## src/rtl/nn_pkg.sv

```systemverilog
// Shared types and constants for the vector MAC datapath.
// Holds the controller state encoding and accumulator sizing helper.
package nn_pkg;

    typedef enum logic [1:0] {
        IDLE,
        RUN,
        DRAIN,
        DONE
    } mac_state_e;

    // One guard bit above the result width catches any overflow of a single add.
    localparam int SAT_GUARD = 1;

    function automatic int acc_width(input int out_w);
        return out_w + SAT_GUARD;
    endfunction

endpackage

```

## src/rtl/mac_vec_if.sv

```systemverilog
// Job, operand-beat and result handshake bundle for mac_vec.
// master drives jobs and operands; slave is the MAC engine.
interface mac_vec_if #(
    parameter int IN_WIDTH   = 8,
    parameter int LANES      = 4,
    parameter int OUT_WIDTH  = 22,
    parameter int KLEN_WIDTH = 8
);

    logic                        start;
    logic [KLEN_WIDTH-1:0]       klen;
    logic                        signed_mode;
    logic                        in_valid;
    logic                        in_ready;
    logic [LANES*IN_WIDTH-1:0]   img_in;
    logic [LANES*IN_WIDTH-1:0]   weight_in;
    logic                        out_valid;
    logic                        out_ready;
    logic [OUT_WIDTH-1:0]        mac_out;
    logic                        sat_flag;

    modport master (
        output start,
        output klen,
        output signed_mode,
        output in_valid,
        output img_in,
        output weight_in,
        output out_ready,
        input  in_ready,
        input  out_valid,
        input  mac_out,
        input  sat_flag
    );

    modport slave (
        input  start,
        input  klen,
        input  signed_mode,
        input  in_valid,
        input  img_in,
        input  weight_in,
        input  out_ready,
        output in_ready,
        output out_valid,
        output mac_out,
        output sat_flag
    );

endinterface

```

## src/rtl/mac_lane.sv

```systemverilog
// Single-lane registered multiplier, signed or unsigned per mode.
// Operands are widened to the product width so one multiplier serves both modes.
module mac_lane #(
    parameter int IN_WIDTH = 8
) (
    input  logic                  clk,
    input  logic                  rst_mem,
    input  logic                  en,
    input  logic                  signed_mode,
    input  logic [IN_WIDTH-1:0]   a,
    input  logic [IN_WIDTH-1:0]   b,
    output logic [2*IN_WIDTH-1:0] prod
);

    localparam int PW = 2 * IN_WIDTH;

    logic [PW-1:0] ax;
    logic [PW-1:0] bx;
    logic [PW-1:0] p;

    always_comb begin
        ax = {PW{signed_mode & a[IN_WIDTH-1]}};
        ax[IN_WIDTH-1:0] = a;
        bx = {PW{signed_mode & b[IN_WIDTH-1]}};
        bx[IN_WIDTH-1:0] = b;
        p = ax * bx;
    end

    always_ff @(posedge clk or posedge rst_mem) begin
        if (rst_mem) begin
            prod <= '0;
        end else if (en) begin
            prod <= p;
        end
    end

endmodule

```

## src/rtl/mac_vec.sv

```systemverilog
// Vector dot-product engine: LANES multipliers, lane-sum stage and
// saturating accumulator under a four-state job controller.
module mac_vec
    import nn_pkg::*;
#(
    parameter int IN_WIDTH   = 8,
    parameter int LANES      = 4,
    parameter int OUT_WIDTH  = 22,
    parameter int KLEN_WIDTH = 8
) (
    input logic       clk,
    input logic       rst_mem,
    mac_vec_if.slave  bus
);

    localparam int LG = $clog2(LANES);
    localparam int PW = 2 * IN_WIDTH;
    localparam int SW = PW + LG;
    localparam int AW = acc_width(OUT_WIDTH);

    mac_state_e state;
    mac_state_e nstate;

    logic [KLEN_WIDTH-1:0] klen_q;
    logic [KLEN_WIDTH-1:0] cnt_q;
    logic                  sm_q;
    logic                  drain_q;
    logic                  v1_q;
    logic                  v2_q;
    logic [PW-1:0]         prod [LANES];
    logic [SW-1:0]         sum_c;
    logic [SW-1:0]         sum_q;
    logic [OUT_WIDTH-1:0]  acc_q;
    logic [OUT_WIDTH-1:0]  acc_d;
    logic                  sat_q;
    logic                  sat_d;
    logic                  accept;
    logic                  last_beat;
    logic                  take_start;
    logic                  in_ready;
    logic                  out_valid;

    assign accept     = bus.in_valid & in_ready;
    assign last_beat  = accept && (cnt_q + KLEN_WIDTH'(1) == klen_q);
    assign take_start = (state == IDLE) && bus.start;

    for (genvar l = 0; l < LANES; l++) begin : g_lane
        mac_lane #(
            .IN_WIDTH (IN_WIDTH)
        ) u_lane (
            .clk         (clk),
            .rst_mem     (rst_mem),
            .en          (accept),
            .signed_mode (sm_q),
            .a           (bus.img_in[l*IN_WIDTH +: IN_WIDTH]),
            .b           (bus.weight_in[l*IN_WIDTH +: IN_WIDTH]),
            .prod        (prod[l])
        );
    end

    always_comb begin
        logic [SW-1:0] ext;
        ext   = '0;
        sum_c = '0;
        for (int l = 0; l < LANES; l++) begin
            ext = {SW{sm_q & prod[l][PW-1]}};
            ext[PW-1:0] = prod[l];
            sum_c = sum_c + ext;
        end
    end

    // Add in AW bits, then clamp if the guard bits disagree with the result.
    always_comb begin
        logic [AW-1:0] sum_x;
        logic [AW-1:0] acc_x;
        logic [AW-1:0] tot;
        sum_x = {AW{sm_q & sum_q[SW-1]}};
        sum_x[SW-1:0] = sum_q;
        acc_x = {AW{sm_q & acc_q[OUT_WIDTH-1]}};
        acc_x[OUT_WIDTH-1:0] = acc_q;
        tot   = acc_x + sum_x;
        acc_d = tot[OUT_WIDTH-1:0];
        sat_d = 1'b0;
        if (!sm_q) begin
            if (|tot[AW-1:OUT_WIDTH]) begin
                acc_d = '1;
                sat_d = 1'b1;
            end
        end else if (tot[AW-1:OUT_WIDTH-1] !=
                     {(AW-OUT_WIDTH+1){tot[AW-1]}}) begin
            acc_d = {tot[AW-1], {(OUT_WIDTH-1){~tot[AW-1]}}};
            sat_d = 1'b1;
        end
    end

    always_ff @(posedge clk or posedge rst_mem) begin
        if (rst_mem) begin
            klen_q  <= '0;
            cnt_q   <= '0;
            sm_q    <= 1'b0;
            drain_q <= 1'b0;
            v1_q    <= 1'b0;
            v2_q    <= 1'b0;
            sum_q   <= '0;
            acc_q   <= '0;
            sat_q   <= 1'b0;
        end else begin
            v1_q    <= accept;
            v2_q    <= v1_q;
            drain_q <= (state == DRAIN) ? ~drain_q : 1'b0;
            if (accept) begin
                cnt_q <= cnt_q + KLEN_WIDTH'(1);
            end
            if (v1_q) begin
                sum_q <= sum_c;
            end
            if (v2_q) begin
                acc_q <= acc_d;
                sat_q <= sat_q | sat_d;
            end
            if (take_start) begin
                klen_q <= bus.klen;
                sm_q   <= bus.signed_mode;
                cnt_q  <= '0;
                acc_q  <= '0;
                sat_q  <= 1'b0;
            end
        end
    end

    always_ff @(posedge clk or posedge rst_mem) begin
        if (rst_mem) begin
            state <= IDLE;
        end else begin
            state <= nstate;
        end
    end

    always_comb begin
        nstate = state;
        unique case (state)
            IDLE: begin
                if (bus.start) begin
                    nstate = (bus.klen == '0) ? DONE : RUN;
                end
            end
            RUN: begin
                if (last_beat) begin
                    nstate = DRAIN;
                end
            end
            DRAIN: begin
                if (drain_q) begin
                    nstate = DONE;
                end
            end
            DONE: begin
                if (bus.out_ready) begin
                    nstate = IDLE;
                end
            end
            default: nstate = IDLE;
        endcase
    end

    always_comb begin
        in_ready  = 1'b0;
        out_valid = 1'b0;
        unique case (1'b1)
            (state == RUN):  in_ready  = 1'b1;
            (state == DONE): out_valid = 1'b1;
            default: ;
        endcase
    end

    assign bus.in_ready  = in_ready;
    assign bus.out_valid = out_valid;
    assign bus.mac_out   = acc_q;
    assign bus.sat_flag  = sat_q & out_valid;

endmodule
```

## src/flat_wrapper.sv

```systemverilog
// flat-port wrapper written by rule: the top's interface ports become plain ports
module mac_vec_flat import nn_pkg::*;
#(
    parameter int IN_WIDTH   = 8,
    parameter int LANES      = 4,
    parameter int OUT_WIDTH  = 22,
    parameter int KLEN_WIDTH = 8
)
  (clk, rst_mem, bus_start, bus_klen, bus_signed_mode, bus_in_valid, bus_img_in, bus_weight_in, bus_out_ready, bus_in_ready, bus_out_valid, bus_mac_out, bus_sat_flag);
  mac_vec_if #(.IN_WIDTH(IN_WIDTH), .LANES(LANES), .OUT_WIDTH(OUT_WIDTH), .KLEN_WIDTH(KLEN_WIDTH)) bus_i ();
  input logic clk;
  input logic rst_mem;
  input wire logic [$bits(bus_i.start)-1:0] bus_start;
  input wire logic [$bits(bus_i.klen)-1:0] bus_klen;
  input wire logic [$bits(bus_i.signed_mode)-1:0] bus_signed_mode;
  input wire logic [$bits(bus_i.in_valid)-1:0] bus_in_valid;
  input wire logic [$bits(bus_i.img_in)-1:0] bus_img_in;
  input wire logic [$bits(bus_i.weight_in)-1:0] bus_weight_in;
  input wire logic [$bits(bus_i.out_ready)-1:0] bus_out_ready;
  output wire logic [$bits(bus_i.in_ready)-1:0] bus_in_ready;
  output wire logic [$bits(bus_i.out_valid)-1:0] bus_out_valid;
  output wire logic [$bits(bus_i.mac_out)-1:0] bus_mac_out;
  output wire logic [$bits(bus_i.sat_flag)-1:0] bus_sat_flag;
  assign bus_i.start = bus_start;
  assign bus_i.klen = bus_klen;
  assign bus_i.signed_mode = bus_signed_mode;
  assign bus_i.in_valid = bus_in_valid;
  assign bus_i.img_in = bus_img_in;
  assign bus_i.weight_in = bus_weight_in;
  assign bus_i.out_ready = bus_out_ready;
  assign bus_in_ready = bus_i.in_ready;
  assign bus_out_valid = bus_i.out_valid;
  assign bus_mac_out = bus_i.mac_out;
  assign bus_sat_flag = bus_i.sat_flag;
  mac_vec #(.IN_WIDTH(IN_WIDTH), .LANES(LANES), .OUT_WIDTH(OUT_WIDTH), .KLEN_WIDTH(KLEN_WIDTH)) u_core (.clk(clk), .rst_mem(rst_mem), .bus(bus_i));
endmodule
```

## config.mk

```make
export PLATFORM = asap7
export DESIGN_NAME = mac_vec_flat
export DESIGN_NICKNAME = d
export VERILOG_FILES = /design/src/rtl/nn_pkg.sv /design/src/rtl/mac_vec_if.sv /design/src/rtl/mac_lane.sv /design/src/rtl/mac_vec.sv /design/src/flat_wrapper.sv
export SDC_FILE = /design/constraint.sdc
export NUM_CORES = 1
export LEC_CHECK = 0
export ABC_AREA = 1
export BUFFER_PORTS_ARGS = -buffer_cell BUFx2_ASAP7_75t_R
export CAP_MARGIN = 20
export CELL_PAD_IN_SITES_DETAIL_PLACEMENT = 1
export CELL_PAD_IN_SITES_GLOBAL_PLACEMENT = 1
export CORE_MARGIN = 1
export CORE_UTILIZATION = 54
export CORNER = TC
export DETAILED_ROUTE_END_ITERATION = 7
export PLACE_DENSITY = 0.95
export SETUP_SLACK_MARGIN = 10.0
export SLEW_MARGIN = 25
export SYNTH_ARGS = -nofsm -noshare
export SYNTH_HDL_FRONTEND = slang
export SYNTH_SLANG_ARGS = --single-unit
```

## constraint.sdc

```tcl
# times in ps, capacitances in fF
create_clock -name clk -period 1380 [get_ports clk]
set_input_delay 276 -clock clk [delete_from_list [all_inputs] [get_ports clk]]
set_output_delay 276 -clock clk [all_outputs]
set_load 2 [all_outputs]
```

## asap7_excerpts/config.mk

```make
# Excerpt of asap7/config.mk
# A value set with ?= is a default, which the design's own settings replace.
export DONT_USE_CELLS          = *x1p*_ASAP7* *xp*_ASAP7*
export DONT_USE_CELLS          += SDF* ICG*
export IO_PLACER_H             ?= M4
export IO_PLACER_V             ?= M5
export PLACE_DENSITY ?= 0.60
export MIN_ROUTING_LAYER       ?= M2
export MIN_CLK_ROUTING_LAYER   ?= M4
export MAX_ROUTING_LAYER       ?= M7
```

## asap7_excerpts/tech.lef

```lef
# Excerpt of asap7/lef/asap7_tech_1x_201209.lef
LAYER M2
  TYPE ROUTING ;
  DIRECTION HORIZONTAL ;
  WIDTH 0.018 ;
  PITCH 0.045 0.036 ;
END M2
LAYER M3
  TYPE ROUTING ;
  DIRECTION VERTICAL ;
  PITCH 0.036 ;
  WIDTH 0.018 ;
END M3
LAYER M4
  TYPE ROUTING ;
  DIRECTION HORIZONTAL ;
  PITCH 0.048 ;
  WIDTH 0.024 ;
END M4
LAYER M5
  TYPE ROUTING ;
  DIRECTION VERTICAL ;
  PITCH 0.048 ;
  WIDTH 0.024 ;
END M5
LAYER M6
  TYPE ROUTING ;
  DIRECTION HORIZONTAL ;
  PITCH 0.064 ;
  WIDTH 0.032 ;
END M6
LAYER M7
  TYPE ROUTING ;
  DIRECTION VERTICAL ;
  PITCH 0.064 ;
  WIDTH 0.032 ;
  TYPE ROUTING ;
  DIRECTION VERTICAL ;
END M7
# Excerpt of asap7/lef/asap7sc7p5t_28_R_1x_220121a.lef
SITE asap7sc7p5t
  CLASS CORE ;
  SIZE 0.054 BY 0.270 ;
END asap7sc7p5t
```

## asap7_excerpts/setRC.tcl

```tcl
# Excerpt of asap7/setRC.tcl
# Resistance in kohm and capacitance in fF, per um of wire. Final timing uses extracted values instead.
set_layer_rc -layer M2 -resistance 4.62311E-02 -capacitance 1.84542E-01
set_layer_rc -layer M3 -resistance 3.63251E-02 -capacitance 1.53955E-01
set_layer_rc -layer M4 -resistance 2.03083E-02 -capacitance 1.89434E-01
set_layer_rc -layer M5 -resistance 1.93005E-02 -capacitance 1.71593E-01
set_layer_rc -layer M6 -resistance 1.18619E-02 -capacitance 1.76146E-01
set_layer_rc -layer M7 -resistance 1.25311E-02 -capacitance 1.47030E-01
set_wire_rc -signal -resistance 3.23151E-02 -capacitance 1.73323E-01
set_wire_rc -clock -resistance 5.13971E-02 -capacitance 1.44549E-01
```

## asap7_excerpts/cells.lib

```liberty
/* Parts of the Liberty data used for synthesis and timing (excerpt, values as in the source). It
   holds, for a selection of cell families, the type with the most total area after synthesis of the
   first run. It also covers part of the worst setup path after layout of the first run. Delay
   tables are given for some arcs of that path. Of an arc's conditions, only those that set its
   delay on the path are kept. All files have the units and conditions of the first. Other cells,
   attributes and tables are omitted. */
/* asap7/lib/NLDM/asap7sc7p5t_INVBUF_RVT_TT_nldm_220122.lib.gz */
library (asap7sc7p5t_INVBUF_RVT_TT_nldm_211120) {
  delay_model : table_lookup;
  capacitive_load_unit (1,ff);
  leakage_power_unit : "1pW";
  time_unit : "1ps";
  voltage_unit : "1V";
  nom_temperature : 25;
  nom_voltage : 0.7;
  operating_conditions (PVT_0P7V_25C) {
    process : 1;
    temperature : 25;
    voltage : 0.7;
  }
  cell (INVx1_ASAP7_75t_R) {
    area : 0.04374;
    leakage_power () {
      value : 51.1588;
    }
    pin (Y) {
      direction : output;
      function : "!A";
    }
    pin (A) {
      direction : input;
      capacitance : 0.619928;
    }
  }
}
/* asap7/lib/NLDM/asap7sc7p5t_SEQ_RVT_TT_nldm_220123.lib */
library (asap7sc7p5t_SEQ_RVT_TT_nldm_220123) {
  cell (DFFASRHQNx1_ASAP7_75t_R) {
    area : 0.37908;
    leakage_power () {
      value : 288.555;
    }
    pin (QN) {
      direction : output;
      function : "IQN";
    }
    pin (CLK) {
      direction : input;
      capacitance : 0.462899;
    }
    pin (D) {
      direction : input;
      capacitance : 0.561679;
    }
    pin (RESETN) {
      direction : input;
      capacitance : 0.73979;
    }
    pin (SETN) {
      direction : input;
      capacitance : 1.07945;
    }
    ff (IQN,IQNN) {
      clear : "!SETN";
      clocked_on : "CLK";
      next_state : "!D";
      preset : "!RESETN";
    }
  }
}
/* asap7/lib/NLDM/asap7sc7p5t_SIMPLE_RVT_TT_nldm_211120.lib.gz */
library (asap7sc7p5t_SIMPLE_RVT_TT_nldm_211120) {
  lu_table_template (delay_template_7x7_x1) {
    variable_1 : input_net_transition;
    variable_2 : total_output_net_capacitance;
  }
  cell (AND2x2_ASAP7_75t_R) {
    area : 0.08748;
    leakage_power () {
      value : 149.786;
    }
    pin (Y) {
      direction : output;
      function : "(A * B)";
    }
    pin (A) {
      direction : input;
      capacitance : 0.483326;
    }
    pin (B) {
      direction : input;
      capacitance : 0.526322;
    }
  }
  cell (FAx1_ASAP7_75t_R) {
    area : 0.20412;
    leakage_power () {
      value : 212.189;
    }
    pin (CON) {
      direction : output;
      function : "(!A * !B) + (!A * !CI) + (!B * !CI)";
      timing () {
        related_pin : "B";
        timing_sense : negative_unate;
        timing_type : combinational;
        when : "(!A * CI)";
        cell_rise (delay_template_7x7_x1) {
          index_1 ("5, 10, 20, 40, 80, 160, 320");
          index_2 ("0.72, 1.44, 2.88, 5.76, 11.52, 23.04, 46.08");
          values ( \
            "20.7294, 26.5292, 37.8687, 60.2859, 104.902, 193.974, 371.953", \
            "22.0323, 27.8644, 39.2851, 61.7625, 106.419, 195.523, 373.518", \
            "25.1712, 31.0582, 42.4856, 65.0766, 109.92, 198.8, 376.758", \
            "31.3969, 37.3889, 48.8179, 71.462, 115.987, 204.983, 383.017", \
            "40.8673, 48.7859, 62.1696, 84.9943, 129.449, 218.753, 396.811", \
            "53.9354, 64.2032, 82.0379, 110.416, 156.685, 245.6, 424.186", \
            "71.8345, 85.1595, 108.977, 146.849, 206.758, 299.772, 477.498" \
          );
        }
      }
    }
    pin (SN) {
      direction : output;
      function : "(A * B * !CI) + (A * !B * CI) + (!A * B * CI) + (!A * !B * !CI)";
    }
    pin (A) {
      direction : input;
      capacitance : 1.82696;
    }
    pin (B) {
      direction : input;
      capacitance : 1.99671;
    }
    pin (CI) {
      direction : input;
      capacitance : 1.49446;
    }
  }
  cell (NAND2x1_ASAP7_75t_R) {
    area : 0.08748;
    pin (Y) {
      direction : output;
      function : "(!A) + (!B)";
      timing () {
        related_pin : "A";
        timing_sense : negative_unate;
        timing_type : combinational;
        cell_rise (delay_template_7x7_x1) {
          index_1 ("5, 10, 20, 40, 80, 160, 320");
          index_2 ("0.72, 1.44, 2.88, 5.76, 11.52, 23.04, 46.08");
          values ( \
            "10.3771, 13.3413, 19.1228, 30.5845, 53.379, 98.8811, 189.833", \
            "12.0925, 15.154, 20.9162, 32.3863, 55.2153, 100.62, 191.583", \
            "15.7507, 18.7545, 24.5881, 36.0576, 58.8838, 104.254, 195.214", \
            "21.3315, 25.3203, 32.1452, 43.7216, 66.2966, 111.945, 202.613", \
            "29.1912, 34.8475, 43.9521, 58.3469, 81.6269, 126.7, 217.199", \
            "40.4332, 48.1528, 60.5689, 80.4883, 110.823, 157.212, 247.532", \
            "57.4361, 67.6185, 84.5849, 111.54, 153.242, 214.379, 309.309" \
          );
        }
      }
    }
    pin (A) {
      direction : input;
      capacitance : 0.990183;
    }
    pin (B) {
      direction : input;
      capacitance : 0.990331;
    }
  }
  cell (XOR2x2_ASAP7_75t_R) {
    area : 0.16038;
    leakage_power () {
      value : 239.295;
    }
    pin (Y) {
      direction : output;
      function : "(A * !B) + (!A * B)";
      timing () {
        related_pin : "A";
        timing_sense : positive_unate;
        timing_type : combinational;
        when : "!B";
        cell_fall (delay_template_7x7_x1) {
          index_1 ("5, 10, 20, 40, 80, 160, 320");
          index_2 ("1.44, 2.88, 5.76, 11.52, 23.04, 46.08, 92.16");
          values ( \
            "26.1759, 29.8043, 35.7132, 45.9602, 65.1221, 102.716, 177.642", \
            "27.5639, 31.1877, 37.0978, 47.3571, 66.5034, 104.11, 179.029", \
            "30.7629, 34.3756, 40.287, 50.5458, 69.7226, 107.319, 182.252", \
            "37.2892, 40.904, 46.8308, 57.1119, 76.2887, 113.86, 188.787", \
            "47.2866, 51.0769, 57.1851, 67.6485, 86.8907, 124.51, 199.455", \
            "60.94, 65.0795, 71.4726, 82.0373, 101.366, 139.153, 214.097", \
            "79.6934, 84.3807, 91.3588, 102.344, 121.768, 159.486, 234.448" \
          );
        }
      }
    }
    pin (A) {
      direction : input;
      capacitance : 0.920837;
    }
    pin (B) {
      direction : input;
      capacitance : 0.972031;
    }
  }
}
```

* The excerpt's cells in the synthesized netlist of the first run *
instances and area
  library cell      count  area (µm²)
  DFFASRHQNx1       127    48.143
  FAx1              228    46.539
  XOR2x2            254    40.737
  AND2x2            298    26.069
  INVx1             532    23.270
  NAND2x1           130    11.372
  other types (34)  852    85.235
  total             2,421  281.365

* Slew, load and delay along the final worst setup path of the first run *
Extracted parasitics: loads include the wires, and delays are computed at the effective capacitance, not at the whole load.

start of the path
  kind = input -> register
  arrival at the input port = 276.0 ps

arcs
  library cell  timing arc  edges       wire delay to the input (ps)  input slew (ps)  load capacitance (fF)  arc delay (ps)  output arrival (ps)
  BUFx2         A->Y        fall->fall  0.0                           0.1              9.46                   30.6            306.6
  INVx1         A->Y        fall->rise  1.4                           38.8             1.23                   18.9            326.9
  NOR2x1        B->Y        rise->fall  0.1                           21.3             2.62                   19.2            346.2
  INVx1         A->Y        fall->rise  0.2                           40.3             5.33                   37.9            384.4
  NOR2x1        B->Y        rise->fall  0.8                           55.0             1.62                   22.8            408.1
  XOR2x2        A->Y        fall->fall  0.1                           24.3             1.66                   32.6            440.9
  XOR2x2        A->Y        fall->rise  0.1                           12.7             2.54                   37.4            478.4
  FAx1          B->SN       rise->fall  0.4                           17.6             0.95                   44.8            523.6
  INVx1         A->Y        fall->rise  0.1                           33.2             2.22                   22.5            546.3
  FAx1          B->SN       rise->fall  0.2                           27.8             0.65                   42.2            588.7
  INVx1         A->Y        fall->rise  0.0                           25.6             2.08                   19.5            608.3
  FAx1          B->SN       rise->fall  0.1                           24.6             2.17                   69.9            678.3
  FAx1          B->SN       fall->fall  0.2                           68.3             4.00                   116.6           795.1
  FAx1          B->CON      fall->rise  0.6                           120.1            0.77                   48.0            843.7
  INVx1         A->Y        rise->fall  0.0                           57.9             1.73                   22.0            865.7
  NAND2x1       A->Y        fall->rise  0.1                           25.3             1.35                   20.1            885.9
  AO21x1        A2->Y       rise->rise  0.1                           21.5             2.84                   30.6            916.6
  OAI21x1       A2->Y       rise->fall  0.1                           29.6             0.57                   12.0            928.7
  AND2x2        B->Y        fall->fall  0.0                           12.5             1.75                   22.2            951.0
  AO21x1        A1->Y       fall->fall  0.1                           11.2             1.48                   24.7            975.8
  OAI21x1       B->Y        fall->rise  0.2                           15.0             1.26                   10.3            986.2
  XNOR2x2       A->Y        rise->fall  0.1                           25.2             0.82                   38.2            1,024.5
  AO21x1        A1->Y       fall->fall  0.1                           9.7              0.76                   21.2            1,045.8

at the end point
  arrival time = 1,045.9 ps
  data required time = 1,446.5 ps
  slack = 400.6 ps

==> results of run 1 <==
## cells in the final DEF (no fill, tap or decap), types with 18 or more instances in the layout
cell type and count:
AND2x2_ASAP7_75t_R 298, AND3x1_ASAP7_75t_R 69, AO21x1_ASAP7_75t_R 144, AO32x1_ASAP7_75t_R 47, AOI21x1_ASAP7_75t_R 65, BUFx16f_ASAP7_75t_R 18, BUFx2_ASAP7_75t_R 102, DFFASRHQNx1_ASAP7_75t_R 127
FAx1_ASAP7_75t_R 228, INVx1_ASAP7_75t_R 530, NAND2x1_ASAP7_75t_R 130, NOR2x1_ASAP7_75t_R 188, OA21x2_ASAP7_75t_R 41, OAI21x1_ASAP7_75t_R 69, TIEHIx1_ASAP7_75t_R 127, XNOR2x2_ASAP7_75t_R 37
XOR2x2_ASAP7_75t_R 254
## registers in the layout (all words and copies together), names as in the netlist
name / cells
u_core.drain_q: 1
u_core.sat_q: 1
u_core.bus.mac_out: 22
u_core.sum_q: 18
u_core.v1_q: 1
u_core.v2_q: 1
u_core.state: 2
u_core.klen_q: 8
u_core.sm_q: 1
u_core.g_lane.u_lane.prod: 64
u_core.cnt_q: 8
## through the flow
step | utilization, % | instance area, um^2 | hold slack, ps
2_1_floorplan | - | 286.9 | 54.75
3_3_place_gp | 56.39 | 291.5 | 56.90
3_5_place_dp | 56.39 | 291.5 | 56.70
4_1_cts | 57.89 | 299.2 | 57.90
5_1_grt | 58.16 | 300.6 | 58.66
6_report | 58.16 | 300.6 | 57.69
## path summary, 6_finish.rpt
path | from | to | slack [ps] | cells after the start
worst max-delay path | bus_weight_in[7] | u_core.g_lane[0].u_lane.prod[15] | 401 | 23
worst min-delay path | u_core.sum_q[1] | u_core.sum_q[1] | 58 | 1
worst max register to register | u_core.sm_q | u_core.g_lane[3].u_lane.prod[15] | 441 | 23
worst min register to register | u_core.sum_q[1] | u_core.sum_q[1] | 58 | 1
max in group asynchronous | rst_mem | u_core.cnt_q[3] | 1004 | 4
min in group asynchronous | rst_mem | u_core.bus.mac_out[1] | 210 | 2
## metal layers
| metal | wire length (um) | GRT usage, % | part of all wire [%] |
|---|---|---|---|
| M4 | 511 | 2.026 | 8.1 |
| M5 | 116 | 1.811 | 1.8 |
| M6 | 0 | 0 | 0 |
| M2 | 2025 | 25.65 | 32 |
| M7 | 0 | 0 | 0 |
| M3 | 3661 | 29.69 | 58 |
## worst max-delay path, delay by kind of cell
kind	cells	cell delay, ps
buf+inv	6	151
simple gates	4	84
compound gates	5	99
xor+xnor	3	108
fa+ha+maj	5	322
## logic make-up (layout without fill, tap and decap cells)
| kind of cell | count (synthesis) | count (layout) | synth area share [%] |
|---|---|---|---|
| AOI/OAI and AO/OA | 399 | 399 | 15.11 |
| xor gates and xnor gates | 291 | 291 | 16.59 |
| adders and majority gates | 232 | 232 | 16.73 |
| buffers and inverters | 640 | 679 | 11.31 |
| DFF | 127 | 127 | 17.11 |
| other | 1 | 127 | 0.01555 |
| and+or+nand+nor | 731 | 731 | 23.14 |
## final cells by class
class	instances	area, um^2	area share (%)
tie cells	127	5.555	1.848
clock inverters	12	2.041	0.6791
well taps	168	4.899	1.630
flip-flops and latches	127	48.14	16.02
inverters	537	23.66	7.873
repair buffers	111	9.215	3.066
clock buffers	19	5.715	1.901
multi-input cells	1653	201.4	66.99
==> reports/metrics.sh, run 1 <==
CRITICAL_PATH.SLOWEST_CELL='FAx1_ASAP7_75t_R'
FIRST_GLOBAL_VIAS=20100
CAP_VIOLATIONS=0
CP.ARRIVAL_PS=1046
START_UTIL_PCT=54.44
POST_CTS.REPAIR.SETUP_BUFFERS=0
WIRE_PER_INST_UM=2.293
CLK_PATH_BUF_DEPTH=2
STDCELL_COUNT=2754
DRT_FIRST_ITER_VIOLATIONS=368
SYNTH-SEQ-CELLS=127
FLOORPLAN_DIE_AREA_UM2=616.3
GRT_START_MAX_NET_PINS=82
FINAL_NETS=2880
TIMING_WORST_SLEW_PIN_VALUE_PS=229.7
WORST_SETUP_PATH_END_KIND='flop'
GLOBAL_ROUTE_WIRE_LENGTH_BEFORE_REPAIR_UM=10010
WORST_SLEW_MARGIN_REL_PCT=28.23
YS_TYPES=40
PRE_CTS_SLACK_PS=331.5
YS.FLOP_TYPE='DFFASRHQNx1_ASAP7_75t_R'
TIMING.HOLD.WORST.CLASS='flop to flop'
ROUTABILITYCONGESTION=0.5736
DP_HPWL_UM=4957
WORST_SLACK_PS=400.6
CLOCKROOTBUFFER='BUFx8_ASAP7_75t_R'
YOSYS-TOP-CELLS-AREA='DFFASRHQNx1_ASAP7_75t_R (17%), FAx1_ASAP7_75t_R (17%), XOR2x2_ASAP7_75t_R (14%)'
TIMING.CLOCK.SKEW_PS=7.796
FINAL_SETUP_TNS_PS=0
SYNTH.LARGEST_AREA_CELL='DFFASRHQNx1_ASAP7_75t_R'
CTS.REPORTEDPATHS.CLKPINSLEW_PS=13
CRIT_PATH_START_KIND='input pin'
ACHIEVABLE-FREQUENCY_MHz=1021
ROWS=84
CTS_TREE='done'
PIN_COUNT=103
STATUS='completed'
DETAIL_ROUTE.FIRST_PASS.ITERATIONS=4
CLOCK_SINK_COUNT=127
ASYNCSETRESETFLOPFRACSYNTH_PCT=100.0
CP_CELL_SEQUENCE='BUFx2 > INVx1 > NOR2x1 > INVx1 > NOR2x1 > XOR2x2 > XOR2x2 > FAx1 > INVx1 > FAx1 > INVx1 > FAx1 > FAx1 > FAx1 > INVx1 > NAND2x1 > AO21x1 > OAI21x1 > AND2x2 > AO21x1 > OAI21x1 > XNOR2x2 > AO21x1'
HOLD_BUFFERS=0
GRTUSAGETOTAL_PCT=12.37
MAXSLEWVIOLCOUNT=0
FINALHOLDVIOLCOUNT=0
PATH_CLASS='input pin to flop'
SYNTH_TOP_AREA_SHARE_PCT=17.11
LEADING_CELL_TYPES_BY_COUNT_AFTER_SYNTHESIS='INVx1_ASAP7_75t_R (532), AND2x2_ASAP7_75t_R (298), XOR2x2_ASAP7_75t_R (254), FAx1_ASAP7_75t_R (228), NOR2x1_ASAP7_75t_R (188)'
SYNTH_SEQ_AREA_SHARE_PCT=17.11
POST_CTS_RESIZE_COUNT=0
RSZ_0062_RAISED_AFTER_GLOBAL_ROUTING='no'
ANTENNA_CELLS=0
CP_SLOWEST_STAGE_DELAY_PS=117
DRT.ANTENNA.VIOLATING_NETS=0
DIE_Y_UM=24.83
SYNTH_WARNINGS=1
PLACED_CELLS=2718
SYN2LAYOUT_AREA_GROWTH_PCT=6.830
SYN_INST=2421
NUM-FILL-CELLS=3883
VIAS=19640
PORT-BUFFER-COUNT=102
CRIT_FANOUT=13
WORST_EP_REQUIRED_TIME_PS=1446
FINAL_LAYOUT_SIZE_SUFFIX_GT1_SHARE_PCT=31.09
REPORT.FINAL.SETUP_VIOL=0
FINAL.PERIOD_UTILIZATION_PCT=70.97
SYNTH.AVG_CELL_AREA_UM2=0.1162
PLACEABLECOREAREA_UM2=516.8
POST-SYNTH-TOP-COUNT-CELL='INVx1_ASAP7_75t_R'
TOTALWIRELENGTH_UM=6315
FINALCRITICALPERIOD_PS=979.4
LEVEL_COUNT_OF_THE_CLOCK_H_TREE=4
POST_SYNTH_INSTANCE_AREA_UM2=281.4
CLKLATENCYLATEPIN_PS=81
VIA_PER_INST=7.132
CTS_BUFFERS=17
DRC_ERRORS=0
GRT-OVFL-TOTAL=0
FP.DIEW_UM=24.83
Power of run 1 is left out: the tool's default activity adds up to more than one toggle a clock period on the data nets, which glitch-free logic cannot reach.
==> run 2, diff against run 1 <==
- CORE_UTILIZATION: 54 -> 45
- PLACE_DENSITY: 0.95 -> 0.91
- clock period: 1380 -> 800 ps (I/O delays scaled with it)
==> reports/metrics.sh, run 2 (synthesized netlist as in run 1, its figures left out) <==
STATUS='completed'
MOSTFREQUENTLAYOUTCELL='INVx1_ASAP7_75t_R'
FLOORPLAN_DIE_AREA_UM2=729.3
FIRST_GLOBAL_VIAS=20640
GRT-OVFL-TOTAL=0
DRC_ERRORS=0
PORT-BUFFER-COUNT=102
START_UTIL_PCT=45.40
FP.DIEW_UM=27.01
ANTENNA_CELLS=0
HOLDCRITSTARTPOINT='u_core.g_lane[2].u_lane.prod[2]'
WORST_SLEW_MARGIN_REL_PCT=30.54
FINAL.PERIOD_UTILIZATION_PCT=95.56
CRIT_PATH_START_KIND='input pin'
DP_HPWL_UM=5059
LEVEL_COUNT_OF_THE_CLOCK_H_TREE=4
GLOBAL_ROUTE_WIRE_LENGTH_BEFORE_REPAIR_UM=10010
DRT.ANTENNA.VIOLATING_NETS=0
FINALCRITICALPERIOD_PS=764.5
TIMING.RR.END='u_core.g_lane[1].u_lane.prod[15]'
DRT_FIRST_ITER_VIOLATIONS=494
NUM-FILL-CELLS=4386
WORST_SETUP_PATH_END_KIND='flop'
TOTALWIRELENGTH_UM=6101
WHS_PS=58.33
CRITICAL_PATH.SLOWEST_CELL='FAx1_ASAP7_75t_R'
TOP_REGISTER='u_core.g_lane.u_lane.prod'
WORST_REG2REG_PATH_STARTPOINT='u_core.sm_q'
CP.ARRIVAL_PS=811
CLOCK_SINK_COUNT=127
ACHIEVABLE-FREQUENCY_MHz=1308
CTS.REPORTEDPATHS.CLKPINSLEW_PS=14
PIN_COUNT=103
FF2FF_SETUP_SLACK_PS=37
GRTUSAGETOTAL_PCT=10.32
CAP_VIOLATIONS=0
TIMING.CLOCK.SKEW_PS=12.20
RSZ_0062_RAISED_AFTER_GLOBAL_ROUTING='yes'
FINAL_LAYOUT_SIZE_SUFFIX_GT1_SHARE_PCT=34.88
CTS_BUFFERS=17
DIE_Y_UM=27.01
PLACEABLECOREAREA_UM2=619.7
TIMING_WORST_SLEW_PIN_VALUE_PS=222.3
MIN_PATH_CELLS=1
GRT_START_MAX_NET_PINS=128
CP_CELL_SEQUENCE='BUFx2 > NAND2x1 > XOR2x2 > AO32x1 > FAx1 > INVx1 > FAx1 > INVx1 > FAx1 > XOR2x2 > XNOR2x2 > OR3x1 > AND2x2 > FAx1 > INVx1 > NOR2x1 > OA21x2 > AND3x4 > OAI21x1 > AO21x1 > XOR2x2 > XOR2x2 > OAI21x1'
WORSTHOLDENDPOINT='u_core.g_lane[2].u_lane.prod[2]'
FLIP_FLOP_COUNT_OF_THE_LARGEST_REGISTER_AFTER_LAYOUT=64
TIMING.HOLD.WORST.CLASS='flop to flop'
DETAIL_ROUTE.FIRST_PASS.ITERATIONS=4
SYN2LAYOUT_AREA_GROWTH_PCT=11.51
MAXSLEWVIOLCOUNT=0
CTS_TREE='done'
CLOCKROOTBUFFER='BUFx8_ASAP7_75t_R'
CP_SLOWEST_STAGE_DELAY_PS=59
CRIT_FANOUT=4
R2R_CELLS=25
FINALHOLDVIOLCOUNT=0
VIA_PER_INST=6.775
WORST_EP_REQUIRED_TIME_PS=847
CLK_PATH_BUF_DEPTH=2
ROUTABILITYCONGESTION=0.5939
MOST_FREQUENT_CELLS_IN_THE_LAYOUT='INVx1_ASAP7_75t_R (526), AND2x2_ASAP7_75t_R (295), XOR2x2_ASAP7_75t_R (254), FAx1_ASAP7_75t_R (228), NOR2x1_ASAP7_75t_R (186)'
VIAS=19680
PATH_CLASS='input pin to flop'
REPORT.FINAL.SETUP_VIOL=0
CLKLATENCYLATEPIN_PS=84
WIRE_PER_INST_UM=2.100
FINAL_NETS=3014
ROWS=92
## run 2: worst max-delay path by stage
stage                                 start                                to  cells after the start
final                     bus_weight_in[28]  u_core.g_lane[3].u_lane.prod[15]                     23
after detailed placement     bus_img_in[25]  u_core.g_lane[3].u_lane.prod[15]                     22
after global placement    bus_weight_in[26]  u_core.g_lane[3].u_lane.prod[15]                     22
after CTS                       u_core.sm_q  u_core.g_lane[0].u_lane.prod[14]                     19
after global routing            u_core.sm_q  u_core.g_lane[1].u_lane.prod[15]                     25
after floorplan              bus_img_in[31]  u_core.g_lane[3].u_lane.prod[15]                     24
## run 2: per-stage QoR
stage / instances / TNS [ps] / util (%) / setup WS [ps] / instance area [um^2]
after floorplan: 2547 / -20.03 / - / -17.99 / 288.3
after global placement: 2857 / -192.6 / 49.01 / -57.91 / 303.7
after detailed placement: 2857 / -354.4 / 49.01 / -72.40 / 303.7
after CTS: 2893 / 0 / 50.31 / 15.46 / 311.8
after global routing: 2905 / 0 / 50.63 / 6.545 / 313.8
final: 2905 / 0 / 50.63 / 35.50 / 313.8
## run 2: worst max-delay path, delay by kind of cell
kind	cells	cell delay [ps]
xor gates and xnor gates	5	178
buffers and inverters	4	77
adders and majority gates	4	173
and+or+nand+nor	5	112
AOI/OAI and AO/OA	5	107
## run 2: timing repair
item	in CTS	in global routing
endpoints found under the setup margin	3	4
gates resized for setup	0	4
hold endpoints to repair	0	0
pin swaps	3	22
hold buffers	0	0
setup buffers	4	8
## run 2: final cells by class
| type | count | area [um^2] | share of cell area (%) |
|---|---|---|---|
| Multi-Input combinational cell | 1653 | 201.9 | 64.36 |
| Tap cell | 184 | 5.365 | 1.710 |
| Clock inverter | 15 | 2.391 | 0.7621 |
| Sequential cell | 127 | 48.14 | 15.34 |
| Timing Repair Buffer | 245 | 21.27 | 6.780 |
| Inverter | 537 | 23.78 | 7.579 |
| Clock buffer | 17 | 5.307 | 1.691 |
| Tie cell | 127 | 5.555 | 1.770 |
## run 2: layer usage
| layer | part of all wire, % | up-vias | global-route usage (%) | wire length (um) |
|---|---|---|---|---|
| M7 | 0 | - | 0 | 0 |
| M6 | 0 | 0 | 0 | 0 |
| M5 | 2.0 | 0 | 1.627 | 119 |
| M4 | 7.4 | 98 | 1.571 | 452 |
| M3 | 56 | 918 | 24.29 | 3447 |
| M2 | 34 | 11400 | 22.01 | 2082 |
| M1 | - | 7266 | - | - |
Power of run 2 is left out for the same reason.
==> run 3, diff against run 2 <==
- BUFFER_PORTS_ARGS: -buffer_cell BUFx2_ASAP7_75t_R -> -buffer_cell BUFx4_ASAP7_75t_R
==> reports/metrics.sh, run 3 (synthesized netlist as in run 1, its figures left out) <==
STATUS='completed'
CTS.REPORTEDPATHS.CLKPINSLEW_PS=13
TIMING.HOLD.WORST.CLASS='flop to flop'
CTS_TREE='done'
CLK_PATH_BUF_DEPTH=2
HIGHEST-SIGNAL-LAYER='M5'
CLOCKROOTBUFFER='BUFx8_ASAP7_75t_R'
VIA_PER_INST=6.770
CTS_BUFFERS=17
MAXSLEWVIOLCOUNT=0
FINAL.PERIOD_UTILIZATION_PCT=96.51
PLACEABLECOREAREA_UM2=619.7
DRC_ERRORS=0
TIMING.CLOCK.SKEW_PS=10.33
FLOORPLAN_DIE_AREA_UM2=729.3
CLOCK_SINK_COUNT=127
CP_SLOWEST_STAGE_DELAY_PS=58
ANTENNA_CELLS=0
SYN2LAYOUT_AREA_GROWTH_PCT=11.94
CAP_VIOLATIONS=0
DIE_Y_UM=27.01
LEVEL_COUNT_OF_THE_CLOCK_H_TREE=4
GRTUSAGETOTAL_PCT=9.968
DRT-M2-WL_UM=2084
PIN_COUNT=103
REPORT.FINAL.SETUP_VIOL=0
WORST_SETUP_PATH_END_KIND='flop'
CLKLATENCYLATEPIN_PS=82
MOST_FREQUENT_CELLS_IN_THE_LAYOUT='INVx1_ASAP7_75t_R (526), AND2x2_ASAP7_75t_R (294), XOR2x2_ASAP7_75t_R (254), FAx1_ASAP7_75t_R (228), NOR2x1_ASAP7_75t_R (185)'
DRT.ANTENNA.VIOLATING_NETS=0
WORST_SLEW_MARGIN_REL_PCT=35.34
FINAL_NETS=3004
FINAL_SETUP_TNS_PS=0
DETAILROUTE.WIRELENGTH.M3_UM=3245
GRT-OVFL-TOTAL=0
CP.ARRIVAL_PS=822
M4_LENGTH_UM=429
MOSTFREQUENTLAYOUTCELL='INVx1_ASAP7_75t_R'
ACHIEVABLE-FREQUENCY_MHz=1295
WIRE_PER_INST_UM=2.021
RSZ_0062_RAISED_AFTER_GLOBAL_ROUTING='yes'
ROWS=92
VIAS=19600
WORST_EP_REQUIRED_TIME_PS=850
DETAIL_ROUTE.FIRST_PASS.ITERATIONS=4
CELL_WITH_THE_MOST_INSTANCES_ON_THE_WORST_PATH='XOR2x2_ASAP7_75t_R'
DRT_FIRST_ITER_VIOLATIONS=421
FINALCRITICALPERIOD_PS=772.1
FP.DIEW_UM=27.01
CRIT_PATH_START_KIND='input pin'
FLIP_FLOP_COUNT_OF_THE_LARGEST_REGISTER_AFTER_LAYOUT=64
FINAL_LAYOUT_SIZE_SUFFIX_GT1_SHARE_PCT=34.71
TOTALWIRELENGTH_UM=5851
CRITICAL_PATH.SLOWEST_CELL='FAx1_ASAP7_75t_R'
GRT_START_MAX_NET_PINS=95
PORT-BUFFER-COUNT=102
TIMING_WORST_SLEW_PIN_VALUE_PS=206.9
FIRST_GLOBAL_VIAS=20230
DP_HPWL_UM=4924
CRIT_FANOUT=5
GLOBAL_ROUTE_WIRE_LENGTH_BEFORE_REPAIR_UM=9731
FINALHOLDVIOLCOUNT=0
PATH_CLASS='input pin to flop'
TOP_REGISTER='u_core.g_lane.u_lane.prod'
ROUTABILITYCONGESTION=0.5981
START_UTIL_PCT=45.40
==> run 3: repair_timing <==
action | 4_1_cts | 5_1_grt
pin swaps | 3 | 29
gates resized for setup | 0 | 19
setup endpoints to repair | 4 | 5
hold buffers | 0 | 0
setup buffers | 5 | 9
==> run 3: layout make-up <==
type                            instances  area (um^2)
Clock buffer                           18        5.482
Clock inverter                         14        1.356
Fill cell                            4338        304.7
Inverter                              537        23.79
Multi-Input combinational cell       1653        202.1
Sequential cell                       127        48.14
Tap cell                              184        5.365
Tie cell                              127        5.555
Timing Repair Buffer                  235        23.15
==> run 3: per-stage QoR <==
stage	utilization, %	cell area, um^2	hold slack [ps]	setup WS (ps)	std cells
after detailed placement	49.33	305.7	56.67	-79.03	2845
after global routing	50.83	315.0	57.29	3.868	2895
after global placement	49.33	305.7	56.46	-58.48	2845
after CTS	50.51	313.0	56.64	23.92	2882
after floorplan	-	288.3	54.75	-17.99	2547
final	50.83	315.0	56.22	27.94	2895
==> run 3: path summary, 6_finish.rpt <==
check	end	slack [ps]	startpoint	cells past startpoint
setup / recovery	u_core.g_lane[3].u_lane.prod[15]	28	bus_img_in[28]	25
hold / removal	u_core.g_lane[2].u_lane.prod[2]	56	u_core.g_lane[2].u_lane.prod[2]	1
setup reg to reg	u_core.g_lane[1].u_lane.prod[15]	34	u_core.sm_q	24
hold reg to reg	u_core.g_lane[2].u_lane.prod[2]	56	u_core.g_lane[2].u_lane.prod[2]	1
max in group asynchronous	u_core.g_lane[2].u_lane.prod[15]	556	rst_mem	3
min in group asynchronous	u_core.klen_q[3]	109	rst_mem	2
==> run 3: per-layer routing <==
layer | track usage (%) | vias up
M1 | - | 7255
M2 | 22.39 | 11360
M3 | 22.69 | 902
M4 | 1.486 | 83
M5 | 1.364 | 0
M6 | 0 | 0
M7 | 0 | -
==> run 3: worst max-delay path, delay by kind of cell <==
kind | cells | cell delay, ps
xor+xnor | 5 | 172
buf+inv | 7 | 153
simple gates | 6 | 134
fa+ha+maj | 3 | 128
compound gates | 4 | 71
Power of run 3 is left out for the same reason.
